<file path="src/rtl/tt_mux_pkg.sv">
// Shared types and widths for the project multiplexer controller.
package tt_mux_pkg;
    localparam int IW_W   = 18;  // {uio_in, ui_in, rst_n, clk}
    localparam int OW_W   = 24;  // {uio_oe, uio_out, uo_out}
    localparam int ADDR_W = 4;

    typedef enum logic [1:0] {
        IDLE   = 2'd0,
        SWITCH = 2'd1,
        ACTIVE = 2'd2
    } mux_state_e;
endpackage

</file>
<file path="src/rtl/tt_mux_sel_ctr.sv">
// Project address counter: registered rising-edge detect on sel_inc,
// wrap at NUM_PROJ-1, sel_rst clears and wins over an increment edge.
module tt_mux_sel_ctr
    import tt_mux_pkg::*;
#(
    parameter int NUM_PROJ = 10
) (
    input  logic              clk,
    input  logic              rst,
    input  logic              i_sel_rst,
    input  logic              i_sel_inc,
    output logic [ADDR_W-1:0] o_addr,
    output logic [ADDR_W-1:0] o_addr_nxt,
    output logic              o_chg
);
    logic              r_inc_d;
    logic [ADDR_W-1:0] r_addr;
    logic [ADDR_W-1:0] w_addr_nxt;
    logic              w_edge;

    assign w_edge = i_sel_inc & ~r_inc_d;

    // Next address: clear beats increment; increment wraps so no value >= NUM_PROJ appears
    always_comb begin
        w_addr_nxt = r_addr;
        if (i_sel_rst)
            w_addr_nxt = '0;
        else if (w_edge)
            w_addr_nxt = (r_addr == ADDR_W'(NUM_PROJ - 1)) ? '0 : r_addr + 4'd1;
    end

    // Edge history and address register
    always_ff @(posedge clk) begin
        if (rst) begin
            r_inc_d <= 1'b0;
            r_addr  <= '0;
        end else begin
            r_inc_d <= i_sel_inc;
            r_addr  <= w_addr_nxt;
        end
    end

    assign o_addr     = r_addr;
    assign o_addr_nxt = w_addr_nxt;
    assign o_chg      = (w_addr_nxt != r_addr);
endmodule

</file>
<file path="src/rtl/tt_mux_ctrl.sv">
// Project mux controller: break-before-make FSM plus registered pad muxing.
// All datapath registers are loaded from the next state, so enables and
// pads follow the ACTIVE state exactly, with no trailing cycle on exit.
module tt_mux_ctrl
    import tt_mux_pkg::*;
#(
    parameter int NUM_PROJ = 10,
    parameter int GAP      = 2
) (
    input  logic                     clk,
    input  logic                     rst,
    input  logic                     sel_rst,
    input  logic                     sel_inc,
    input  logic                     ctrl_ena,
    input  logic [IW_W-1:0]          pad_in,
    output logic [OW_W-1:0]          pad_out,
    output logic [IW_W-1:0]          proj_iw,
    output logic [NUM_PROJ-1:0]      proj_ena,
    input  logic [NUM_PROJ*OW_W-1:0] proj_ow,
    output logic [ADDR_W-1:0]        cur_addr,
    output logic                     active
);
    mux_state_e          r_state, w_state_nxt;
    logic [2:0]          r_gap, w_gap_nxt;
    logic [ADDR_W-1:0]   w_addr, w_addr_nxt;
    logic                w_chg;
    logic [NUM_PROJ-1:0] w_ena_sel;
    logic [OW_W-1:0]     w_ow_sel;
    logic [NUM_PROJ-1:0] r_proj_ena;
    logic [IW_W-1:0]     r_proj_iw;
    logic [OW_W-1:0]     r_pad_out;

    tt_mux_sel_ctr #(.NUM_PROJ(NUM_PROJ)) u_sel_ctr (
        .clk        (clk),
        .rst        (rst),
        .i_sel_rst  (sel_rst),
        .i_sel_inc  (sel_inc),
        .o_addr     (w_addr),
        .o_addr_nxt (w_addr_nxt),
        .o_chg      (w_chg)
    );

    // State and gap counter registers
    always_ff @(posedge clk) begin
        if (rst) begin
            r_state <= IDLE;
            r_gap   <= '0;
        end else begin
            r_state <= w_state_nxt;
            r_gap   <= w_gap_nxt;
        end
    end

    // Next state: disable first, then address changes restart the gap
    always_comb begin
        w_state_nxt = r_state;
        w_gap_nxt   = r_gap;
        if (!ctrl_ena) begin
            w_state_nxt = IDLE;
            w_gap_nxt   = '0;
        end else begin
            case (r_state)
                IDLE: begin
                    w_state_nxt = SWITCH;
                    w_gap_nxt   = 3'(GAP);
                end
                SWITCH: begin
                    if (w_chg)
                        w_gap_nxt = 3'(GAP);
                    else if (r_gap <= 3'd1) begin
                        // counter reaches zero this cycle
                        w_state_nxt = ACTIVE;
                        w_gap_nxt   = '0;
                    end else
                        w_gap_nxt = r_gap - 3'd1;
                end
                ACTIVE: begin
                    if (w_chg) begin
                        w_state_nxt = SWITCH;
                        w_gap_nxt   = 3'(GAP);
                    end
                end
                default: begin
                    w_state_nxt = IDLE;
                    w_gap_nxt   = '0;
                end
            endcase
        end
    end

    // Decode the one-hot enable and output slice for the address in effect next cycle
    always_comb begin
        w_ena_sel = '0;
        w_ow_sel  = '0;
        for (int i = 0; i < NUM_PROJ; i++) begin
            if (w_addr_nxt == ADDR_W'(i)) begin
                w_ena_sel[i] = 1'b1;
                w_ow_sel     = proj_ow[i*OW_W +: OW_W];
            end
        end
    end

    // Registered datapath: everything zero unless next state is ACTIVE
    always_ff @(posedge clk) begin
        if (rst || w_state_nxt != ACTIVE) begin
            r_proj_ena <= '0;
            r_proj_iw  <= '0;
            r_pad_out  <= '0;
        end else begin
            r_proj_ena <= w_ena_sel;
            r_proj_iw  <= pad_in;
            r_pad_out  <= w_ow_sel;
        end
    end

    assign proj_ena = r_proj_ena;
    assign proj_iw  = r_proj_iw;
    assign pad_out  = r_pad_out;
    assign cur_addr = w_addr;
    assign active   = (r_state == ACTIVE);
endmodule

</file>
<file path="config.mk">
export PLATFORM = asap7
export DESIGN_NAME = tt_mux_ctrl
export DESIGN_NICKNAME = d
export VERILOG_FILES = /design/src/rtl/tt_mux_pkg.sv /design/src/rtl/tt_mux_sel_ctr.sv /design/src/rtl/tt_mux_ctrl.sv
export SDC_FILE = /design/constraint.sdc
export NUM_CORES = 1
export LEC_CHECK = 0
export BUFFER_PORTS_ARGS = -buffer_cell BUFx4_ASAP7_75t_R
export CORE_MARGIN = 1.2
export CORE_UTILIZATION = 45
export CORNER = TC
export DETAILED_ROUTE_END_ITERATION = 16
export PLACE_DENSITY = 0.83
export SLEW_MARGIN = 20
export SYNTH_ARGS = -nofsm -noshare
export SYNTH_HDL_FRONTEND = slang
export SYNTH_SLANG_ARGS = --single-unit
</file>
<file path="constraint.sdc">
# times in ps, capacitances in fF
create_clock -name clk -period 389 [get_ports clk]
set_input_delay 58.35 -clock clk [delete_from_list [all_inputs] [get_ports clk]]
set_output_delay 58.35 -clock clk [all_outputs]
set_load 1 [all_outputs]
</file>
==> results.json, run 1 <==
{
  "viasPerCell": 7.57,
  "syn_nets": 791,
  "max_stage_delay_ps": 81,
  "synthSimpleGateAreaFrac": 0.313,
  "min-delay-path-class": "input pin to flip-flop",
  "ant_nets": 0,
  "cp_slowest_cell": "DFFHQNx1",
  "grt_usage": 0.148,
  "place_area_um2": 96.3,
  "ys_async_sr_fraction": 0,
  "hpwl_mm": 2.08,
  "grt-ovfl-total": 0,
  "p_leak_nw": 103,
  "vias": 6905,
  "synth_ff_type": "DFFHQNx1",
  "vdd_drop_max_mv": 2.55,
  "cp-end-kind": "flip-flop",
  "first_iter_violations": 180,
  "hold_viol": 0,
  "hold_buffers": 0,
  "crit_required_ps": 441,
  "wire_per_inst_um": 2.80,
  "postSynthAreaPerCell_um2": 0.121,
  "grt_pass1_vias": 6529,
  "synthTopCellsByArea": "DFFHQNx1 (28%), AND2x2 (8.8%), AND3x1 (8.4%)",
  "critPathMaxFanout": 17,
  "drc_errors": 0,
  "grt_max_degree": 91,
  "min_period_ps": 344,
  "clock_latency_ps": 63,
  "rrSetupSlack_ps": 45,
  "cts.reportedPaths.clkPinSlew_ps": 24,
  "synth_cells": 528,
  "crit_path_start_kind": "flip-flop",
  "path_cells": "INVx1, BUFx3, AND2x2, AND3x1, AO222x2, OA31x2",
  "die_w_um": 14.3,
  "synth-seq-cells": 62,
  "clockBufferDepth": 2,
  "routed_wl_mm": 2.56,
  "clockRootBuffer": "BUFx4",
  "cts.sinks": 62,
  "die_area_um2": 204,
  "outcome": "complete, no violations",
  "synthAdderAreaFrac": 0,
  "tightest_slew_ps": 129,
  "coreArea_um2": 137,
  "maxCapViolations": 0,
  "setup_violations": 0,
  "synth.top_cell.area_share": 0.284,
  "synth_top_area_cell": "DFFHQNx1",
  "fin_crit_sh": 0.885,
  "antenna-diode-count": 0,
  "cts-htree-levels": 3,
  "timing.rr.start": "u_sel_ctr.o_addr[2]$_SDFF_PP0_",
  "synth_comb_area_leader": "simple AND/OR/NAND/NOR gates",
  "fmax_ghz": 2.90,
  "final_nets": 1084,
  "postCtsSetupBuffers": 0,
  "p_per_area_mw_per_mm2": 5050,
  "yosys.area_share.xor_xnor": 0.00504,
  "synth_common_cells": "AND2x2 (64), INVx1 (64), DFFHQNx1 (62)",
  "slew_headroom": 0.596,
  "drive_gt1_frac": 0.592,
  "post_cts.resized_instances": 0,
  "whs_ps": 19.6,
  "seq_area_frac_synth": 0.284,
  "synth_compound_area_frac": 0.292,
  "critPathKind": "flip-flop to flip-flop",
  "io_pins": 320,
  "cts_tree": "built",
  "worstRegToRegCells": 6,
  "grt_first_pass_wirelength_mm": 3.76,
  "r2r_end": "pad_out[21]$_SDFF_PP0_",
  "cp.arrival_ps": 396,
  "die_y_um": 14.3,
  "final_cell_area_um2": 98.3,
  "start_util": 0.464,
  "critPathLaunch": "u_sel_ctr.o_addr[2]$_SDFF_PP0_",
  "finalSetupTns_ps": 0,
  "io_buffers": 319,
  "drt_pass1_iterations": 6,
  "yosys_warnings": 1,
  "slew_viol_final": 0,
  "area_delta_synth_final_pct": 54.3,
  "finalClockSkew_ps": 3.38,
  "gp_congestion": 0.617,
  "numCtsBuffers": 9,
  "netlist_area_um2": 63.7,
  "rows": 43,
  "rsz0062_at_grt": "false",
  "crit_path_end": "pad_out[21]$_SDFF_PP0_",
  "yosysUniqueCellTypes": 32
}
-- how the worst min path moves through the flow --
stage | start | endpoint | cells past startpoint
final | pad_in[2] | proj_iw[2]$_SDFF_PP0_ | 2
after global placement | r_gap[2]$_SDFFE_PP0P_ | r_gap[2]$_SDFFE_PP0P_ | 1
after detailed placement | r_gap[2]$_SDFFE_PP0P_ | r_gap[2]$_SDFFE_PP0P_ | 1
after floorplan | r_gap[2]$_SDFFE_PP0P_ | r_gap[2]$_SDFFE_PP0P_ | 1
after global routing | pad_in[13] | proj_iw[13]$_SDFF_PP0_ | 2
after CTS | pad_in[11] | proj_iw[11]$_SDFF_PP0_ | 2
-- placed cells by master (no fill, tap or decap) --
master      n
OA21x2     25
NOR2x2      1
INVx1      64
BUFx3       8
OA31x2     24
OR2x2       2
BUFx6f      3
AO22x1     20
BUFx4     328
DFFHQNx1   62
AOI211x1    1
AND2x2     64
AND2x4      1
INVx3       2
AO31x2      1
AND3x1     61
INVx2       2
OR4x1      26
AND4x2      1
NOR2x1      4
OR3x1       4
XNOR2x2     2
OA211x2     8
AND4x1     41
OAI21x1     1
AO221x1    14
INVx5       1
AND5x2      1
BUFx4f      2
AO21x1     31
BUFx10      2
NAND2x1     4
AND5x1      2
AOI21x1     2
BUFx24      1
AO222x2    10
-- state kept, by name, summed over array words and instances, names as in the netlist --
name               count
proj_ena              10
proj_iw               18
u_sel_ctr.o_addr       4
r_gap                  3
u_sel_ctr.r_inc_d      1
r_state                2
pad_out               24
-- layout make-up --
class                   count  area, um^2
clock buffers              13        1.79
clock inverters             3       0.248
repair buffers            331        33.9
flip-flops and latches     62        18.1
fillers                   739        39.0
multi-input cells         351        38.9
inverters                  66        2.92
well taps                  86        2.51
-- worst max-delay path: cells and delay by family, from the launching register on --
family	cells	cell delay [ps]
simple gates	2	100
flops	1	81
buf+inv	2	77
compound gates	2	70
-- power breakdown --
group | switching, mW | internal (mW)
sequential | 0.00191 | 0.191
clock | 0.0777 | 0.0906
combinational | 0.0440 | 0.0907
-- logic make-up (layout without fill, tap and decap cells) --
group / Yosys count / after routing
AND/OR/NAND/NOR: 212 / 212
XOR/XNOR: 2 / 2
flip-flops: 62 / 62
buffers and inverters: 115 / 413
AO/OA/AOI/OAI: 137 / 137
-- routing by layer --
layer	GRT usage	up-vias	routed length, um
M5	0.0959	0	279
M3	0.273	786	1090
M1	-	2517	-
M7	0	-	0
M2	0.286	3384	759
M6	0	0	0
M4	0.0790	218	430
-- stage by stage --
stage	utilization	total power [mW]	instances	setup WS, ps
detailed placement	0.701	0.335	896	49.7
floorplan	-	0.257	528	106
finish	0.716	0.496	912	44.7
CTS	0.716	0.495	912	51.2
global placement	0.701	0.333	896	54.6
global route	0.716	0.507	912	36.3
(Power assumes the default switching activity.)
==> inputs of run 2 (changes only) <==
--- a/config.mk
+++ b/config.mk
@@ -7,10 +7,12 @@
 export LEC_CHECK = 0
 export BUFFER_PORTS_ARGS = -buffer_cell BUFx4_ASAP7_75t_R
 export CORE_MARGIN = 1.2
-export CORE_UTILIZATION = 45
+export CORE_UTILIZATION = 46
 export CORNER = TC
+export CTS_BUF_LIST = BUFx4_ASAP7_75t_R BUFx8_ASAP7_75t_R
+export CTS_CLUSTER_DIAMETER = 25
 export DETAILED_ROUTE_END_ITERATION = 16
-export PLACE_DENSITY = 0.83
+export PLACE_DENSITY = 0.84
 export SLEW_MARGIN = 20
 export SYNTH_ARGS = -nofsm -noshare
 export SYNTH_HDL_FRONTEND = slang
==> run 2 against run 1 <==
Compared with the run above: cell count rose by 0.11%; hold slack got worse by 0.77 ps; first-iteration DRC count unchanged; clock skew increased by 1.8 ps; worst setup slack lost 14 ps; critical path depth is the same; sequential share of layout area grew 0.082 points; flip-flop and latch count unchanged; combinational power about the same; global-route usage about the same; register-to-register slack got worse by 14 ps; clock-buffer cell count down 1; critical path type unchanged.
==> results.json, run 2 (synthesized netlist as in run 1, its figures left out) <==
{
  "multiInputGateArea_um2": 38.9,
  "viasPerCell": 7.55,
  "cts.sinks": 62,
  "tightest_slew_ps": 111,
  "finalSetupTns_ps": 0,
  "routed_wl_mm": 2.51,
  "fmax_ghz": 2.79,
  "crit_path_start_kind": "flip-flop",
  "hold_viol": 0,
  "dp_slack_ps": 35.6,
  "fin_cells": 913,
  "seq_power_share": 0.413,
  "die_w_um": 14.2,
  "hpwl_mm": 2.03,
  "post_cts.resized_instances": 0,
  "place_area_um2": 96.3,
  "cts.reportedPaths.clkPinSlew_ps": 23,
  "path_delay_family": "simple AND/OR/NAND/NOR gates",
  "final_nets": 1086,
  "outcome": "complete, no violations",
  "rows": 43,
  "internal-power_mw": 0.349,
  "finalClockSkew_ps": 5.16,
  "grt_pass1_vias": 6445,
  "clockRootBuffer": "BUFx4",
  "p_sw_frac": 0.254,
  "worstHoldStart": "pad_in[0]",
  "rsz0062_at_grt": "false",
  "die_area_um2": 201,
  "clock_latency_ps": 65,
  "worstRegToRegCells": 6,
  "r2r_end": "pad_out[17]$_SDFF_PP0_",
  "largest_register_ff_count": 24,
  "rrSetupSlack_ps": 31,
  "io_buffers": 319,
  "numCtsBuffers": 9,
  "min-delay-path-class": "input pin to flip-flop",
  "postCtsSetupBuffers": 0,
  "placed_cells": 898,
  "clockPowerShare": 0.297,
  "n_fill_cell": 744,
  "whs_ps": 18.9,
  "timing.rr.start": "u_sel_ctr.o_addr[2]$_SDFF_PP0_",
  "io_pins": 320,
  "crit_required_ps": 442,
  "whs_endpoint": "proj_iw[0]$_SDFF_PP0_",
  "comb_power_share": 0.290,
  "gp_congestion": 0.657,
  "area_delta_synth_final_pct": 53.7,
  "path_buf_inv": 2,
  "maxCapViolations": 0,
  "cp.arrival_ps": 411,
  "setup_slack_ps": 31.1,
  "first_iter_violations": 180,
  "clockBufferDepth": 2,
  "path_cells": "INVx1, BUFx3, AND2x2, AND3x1, AO222x2, OA31x2",
  "antenna-diode-count": 0,
  "switching_power_mw": 0.119,
  "hold_buffers": 0,
  "ant_nets": 0,
  "wire_per_inst_um": 2.75,
  "grt_max_degree": 51,
  "start_util": 0.468,
  "grt_first_pass_wirelength_mm": 3.58,
  "coreArea_um2": 136,
  "cts_tree": "built",
  "vias": 6893,
  "slew_headroom": 0.654,
  "fin_crit_sh": 0.920,
  "seq_area_um2": 18.1,
  "most-common-layout-cells": "BUFx4 (329), INVx1 (64), AND2x2 (64)",
  "drc_errors": 0,
  "max_stage_delay_ps": 83,
  "vdd_drop_max_mv": 2.33,
  "cp-end-kind": "flip-flop",
  "cts-htree-levels": 3,
  "grt-ovfl-total": 0,
  "critPathMaxFanout": 14,
  "setup_violations": 0,
  "final_common_cell": "BUFx4",
  "min_period_ps": 358,
  "drt_pass1_iterations": 4,
  "min_path_cells": 2,
  "slew_viol_final": 0,
  "p_per_area_mw_per_mm2": 4770,
  "p_leak_nw": 102,
  "drive_gt1_frac": 0.593,
  "die_y_um": 14.2,
  "final_cell_area_um2": 97.9,
  "cp_slowest_cell": "DFFHQNx1",
  "critPathKind": "flip-flop to flip-flop",
  "grt_usage": 0.148
}
-- run 2: routing by layer --
| metal | track usage | routed length (um) | up-vias |
|---|---|---|---|
| M6 | 0 | 0 | 0 |
| M5 | 0.0858 | 275 | 8 |
| M7 | 0 | 0 | - |
| M1 | - | - | 2520 |
| M4 | 0.0684 | 417 | 235 |
| M3 | 0.277 | 1070 | 764 |
| M2 | 0.299 | 748 | 3366 |
-- run 2: how the worst max path moves through the flow --
stage | from | endpoint | slack, ps | cells past startpoint
after floorplan | u_sel_ctr.o_addr[3]$_SDFF_PP0_ | proj_ena[9]$_SDFF_PP0_ | 106 | 6
after global placement | u_sel_ctr.o_addr[2]$_SDFF_PP0_ | pad_out[15]$_SDFF_PP0_ | 46 | 6
after detailed placement | u_sel_ctr.o_addr[2]$_SDFF_PP0_ | pad_out[5]$_SDFF_PP0_ | 36 | 6
after CTS | u_sel_ctr.o_addr[2]$_SDFF_PP0_ | pad_out[17]$_SDFF_PP0_ | 36 | 6
after global routing | u_sel_ctr.o_addr[2]$_SDFF_PP0_ | pad_out[17]$_SDFF_PP0_ | 20 | 6
final | u_sel_ctr.o_addr[2]$_SDFF_PP0_ | pad_out[17]$_SDFF_PP0_ | 31 | 6
-- run 2: power groups by stage --
stage | Combinational (mW) | Sequential (mW) | Clock [mW]
2_1_floorplan | 0.0569 | 0.200 | 0
3_3_place_gp | 0.133 | 0.201 | 0
3_5_place_dp | 0.135 | 0.201 | 0
4_1_cts | 0.135 | 0.193 | 0.138
5_1_grt | 0.140 | 0.193 | 0.144
6_report | 0.136 | 0.193 | 0.139
-- run 2: worst register-to-register path, stage by stage, from the launching register on --
cell and delay (ps):
DFFHQNx1 83, INVx1 49, BUFx3 42, AND2x2 34
AND3x1 66, AO222x2 46, OA31x2 26
-- run 2: layout make-up --
class | count | area share
inverters | 66 | 0.0298
repair buffers | 333 | 0.346
well taps | 86 | 0.0256
clock buffers | 12 | 0.0140
flip-flops and latches | 62 | 0.185
multi-input cells | 351 | 0.397
clock inverters | 3 | 0.00238
-- run 2: stage by stage --
step	power, mW	util
after floorplan	0.257	-
after global placement	0.334	0.708
after detailed placement	0.336	0.708
after CTS	0.466	0.719
after global routing	0.477	0.719
final	0.467	0.719
==> inputs of run 3 (changes only) <==
--- a/config.mk
+++ b/config.mk
@@ -13,6 +13,7 @@
 export CTS_CLUSTER_DIAMETER = 25
 export DETAILED_ROUTE_END_ITERATION = 16
 export PLACE_DENSITY = 0.84
+export REMOVE_ABC_BUFFERS = 1
 export SLEW_MARGIN = 20
 export SYNTH_ARGS = -nofsm -noshare
 export SYNTH_HDL_FRONTEND = slang
==> run 3 against run 2 <==
Compared with the run above: total power is 1.4% lower; clock-buffer cell count shrank 2; maximum frequency grew 0.88%; largest power group unchanged.
==> results.json, run 3 (synthesized netlist as in run 1, its figures left out) <==
{
  "io_buffers": 319,
  "first_iter_violations": 203,
  "hold_buffers": 0,
  "wl_m4_um": 419,
  "wire_per_inst_um": 2.65,
  "cp-end-kind": "primary output",
  "min_period_ps": 355,
  "maxCapViolations": 0,
  "crit_required_ps": 331,
  "fmax_ghz": 2.82,
  "most-common-layout-cells": "BUFx4 (328), INVx1 (64), AND2x2 (64)",
  "die_w_um": 14.2,
  "final_common_cell": "BUFx4",
  "clock_latency_ps": 64,
  "setup_violations": 0,
  "cp.arrival_ps": 296,
  "drc_errors": 0,
  "finalClockSkew_ps": 4.71,
  "finalSetupTns_ps": 0,
  "r2r_end": "pad_out[18]$_SDFF_PP0_",
  "postCtsSetupBuffers": 0,
  "area_delta_synth_final_pct": 54.4,
  "gp_congestion": 0.616,
  "viasPerCell": 7.41,
  "grt-ovfl-total": 0,
  "p_leak_nw": 103,
  "clockRootBuffer": "BUFx4",
  "cts.reportedPaths.clkPinSlew_ps": 23,
  "final_core_util": 0.723,
  "hpwl_mm": 1.96,
  "die_area_um2": 201,
  "critPathKind": "flip-flop to primary output",
  "crit_path_end": "cur_addr[2]",
  "grt_pass1_vias": 6402,
  "clockBufferDepth": 2,
  "cts.sinks": 62,
  "grt_first_pass_wirelength_mm": 3.48,
  "drive_gt1_frac": 0.595,
  "antenna-diode-count": 0,
  "numCtsBuffers": 9,
  "rsz0062_at_grt": "false",
  "cts-htree-levels": 3,
  "final_nets": 1090,
  "timing.rr.start": "u_sel_ctr.o_addr[2]$_SDFF_PP0_",
  "placed_cells": 902,
  "rows": 43,
  "crit_path_start_kind": "flip-flop",
  "slew_viol_final": 0,
  "n_fill_cell": 729,
  "fin_cells": 918,
  "worstRegToRegCells": 5,
  "coreArea_um2": 136,
  "largest_register_ff_count": 24,
  "hold_viol": 0,
  "outcome": "complete, no violations",
  "ant_nets": 0,
  "drt_pass1_iterations": 4,
  "vdd_drop_max_mv": 2.68,
  "io_pins": 320,
  "grt_usage": 0.142,
  "p_per_area_mw_per_mm2": 4690,
  "die_y_um": 14.2,
  "wl_m2_um": 774,
  "start_util": 0.468,
  "min-delay-path-class": "input pin to flip-flop",
  "rrSetupSlack_ps": 35,
  "cts_tree": "built",
  "vias": 6802,
  "slew_headroom": 0.658,
  "grt_max_degree": 43,
  "critPathLaunch": "u_sel_ctr.o_addr[2]$_SDFF_PP0_",
  "wl_m3_mm": 1.02,
  "tightest_slew_ps": 110,
  "fin_crit_sh": 0.912,
  "post_cts.resized_instances": 0,
  "critPathMaxFanout": 16,
  "routed_wl_mm": 2.43
}
[run 3: changes by cell type in the layout (fill, tap and decap cells not counted), sizes merged]
cell and change:
INV +3, BUF +2
[run 3: per-layer routing]
layer | vias to the layer above | global-route usage
M1 | 2529 | -
M2 | 3386 | 0.294
M3 | 686 | 0.261
M4 | 199 | 0.0724
M5 | 2 | 0.0726
M6 | 0 | 0
M7 | - | 0
[run 3: area by class of cell]
class | count | area [um^2] | share of cell area
Multi-Input combinational cell | 351 | 38.9 | 0.395
Timing Repair Buffer | 337 | 34.4 | 0.350
Sequential cell | 62 | 18.1 | 0.184
Inverter | 66 | 2.92 | 0.0297
Tap cell | 86 | 2.51 | 0.0255
Clock buffer | 10 | 1.09 | 0.0111
Clock inverter | 6 | 0.437 | 0.00445
[run 3: worst max-delay path: stages, from the launching register on]
cell      delay, ps
DFFHQNx1         87
INVx1            57
BUFx3            48
BUFx4            38
[run 3: how the worst min path moves through the flow]
stage	start	to	slack, ps	cells after the start
floorplan	r_gap[2]$_SDFFE_PP0P_	r_gap[2]$_SDFFE_PP0P_	54	1
global placement	r_gap[2]$_SDFFE_PP0P_	r_gap[2]$_SDFFE_PP0P_	56	1
detailed placement	r_gap[2]$_SDFFE_PP0P_	r_gap[2]$_SDFFE_PP0P_	57	1
CTS	pad_in[0]	proj_iw[0]$_SDFF_PP0_	19	2
global route	pad_in[11]	proj_iw[11]$_SDFF_PP0_	16	2
finish	pad_in[0]	proj_iw[0]$_SDFF_PP0_	20	2
[run 3: through the flow]
step                      total power [mW]  area, um^2  hold slack, ps  setup WS [ps]
after global placement               0.336        96.8            56.3           35.2
final                                0.461        98.3            20.5           34.3
after detailed placement             0.337        96.8            57.3           30.7
after global routing                 0.472        98.3            16.2           22.3
after CTS                            0.461        98.3            18.9           34.7
after floorplan                      0.251        59.9            54.4          -34.6
[run 3: where the power goes]
group	internal [mW]	switching, mW
registers	0.191	0.00160
logic	0.0925	0.0443
clock network	0.0560	0.0753
total	0.340	0.121
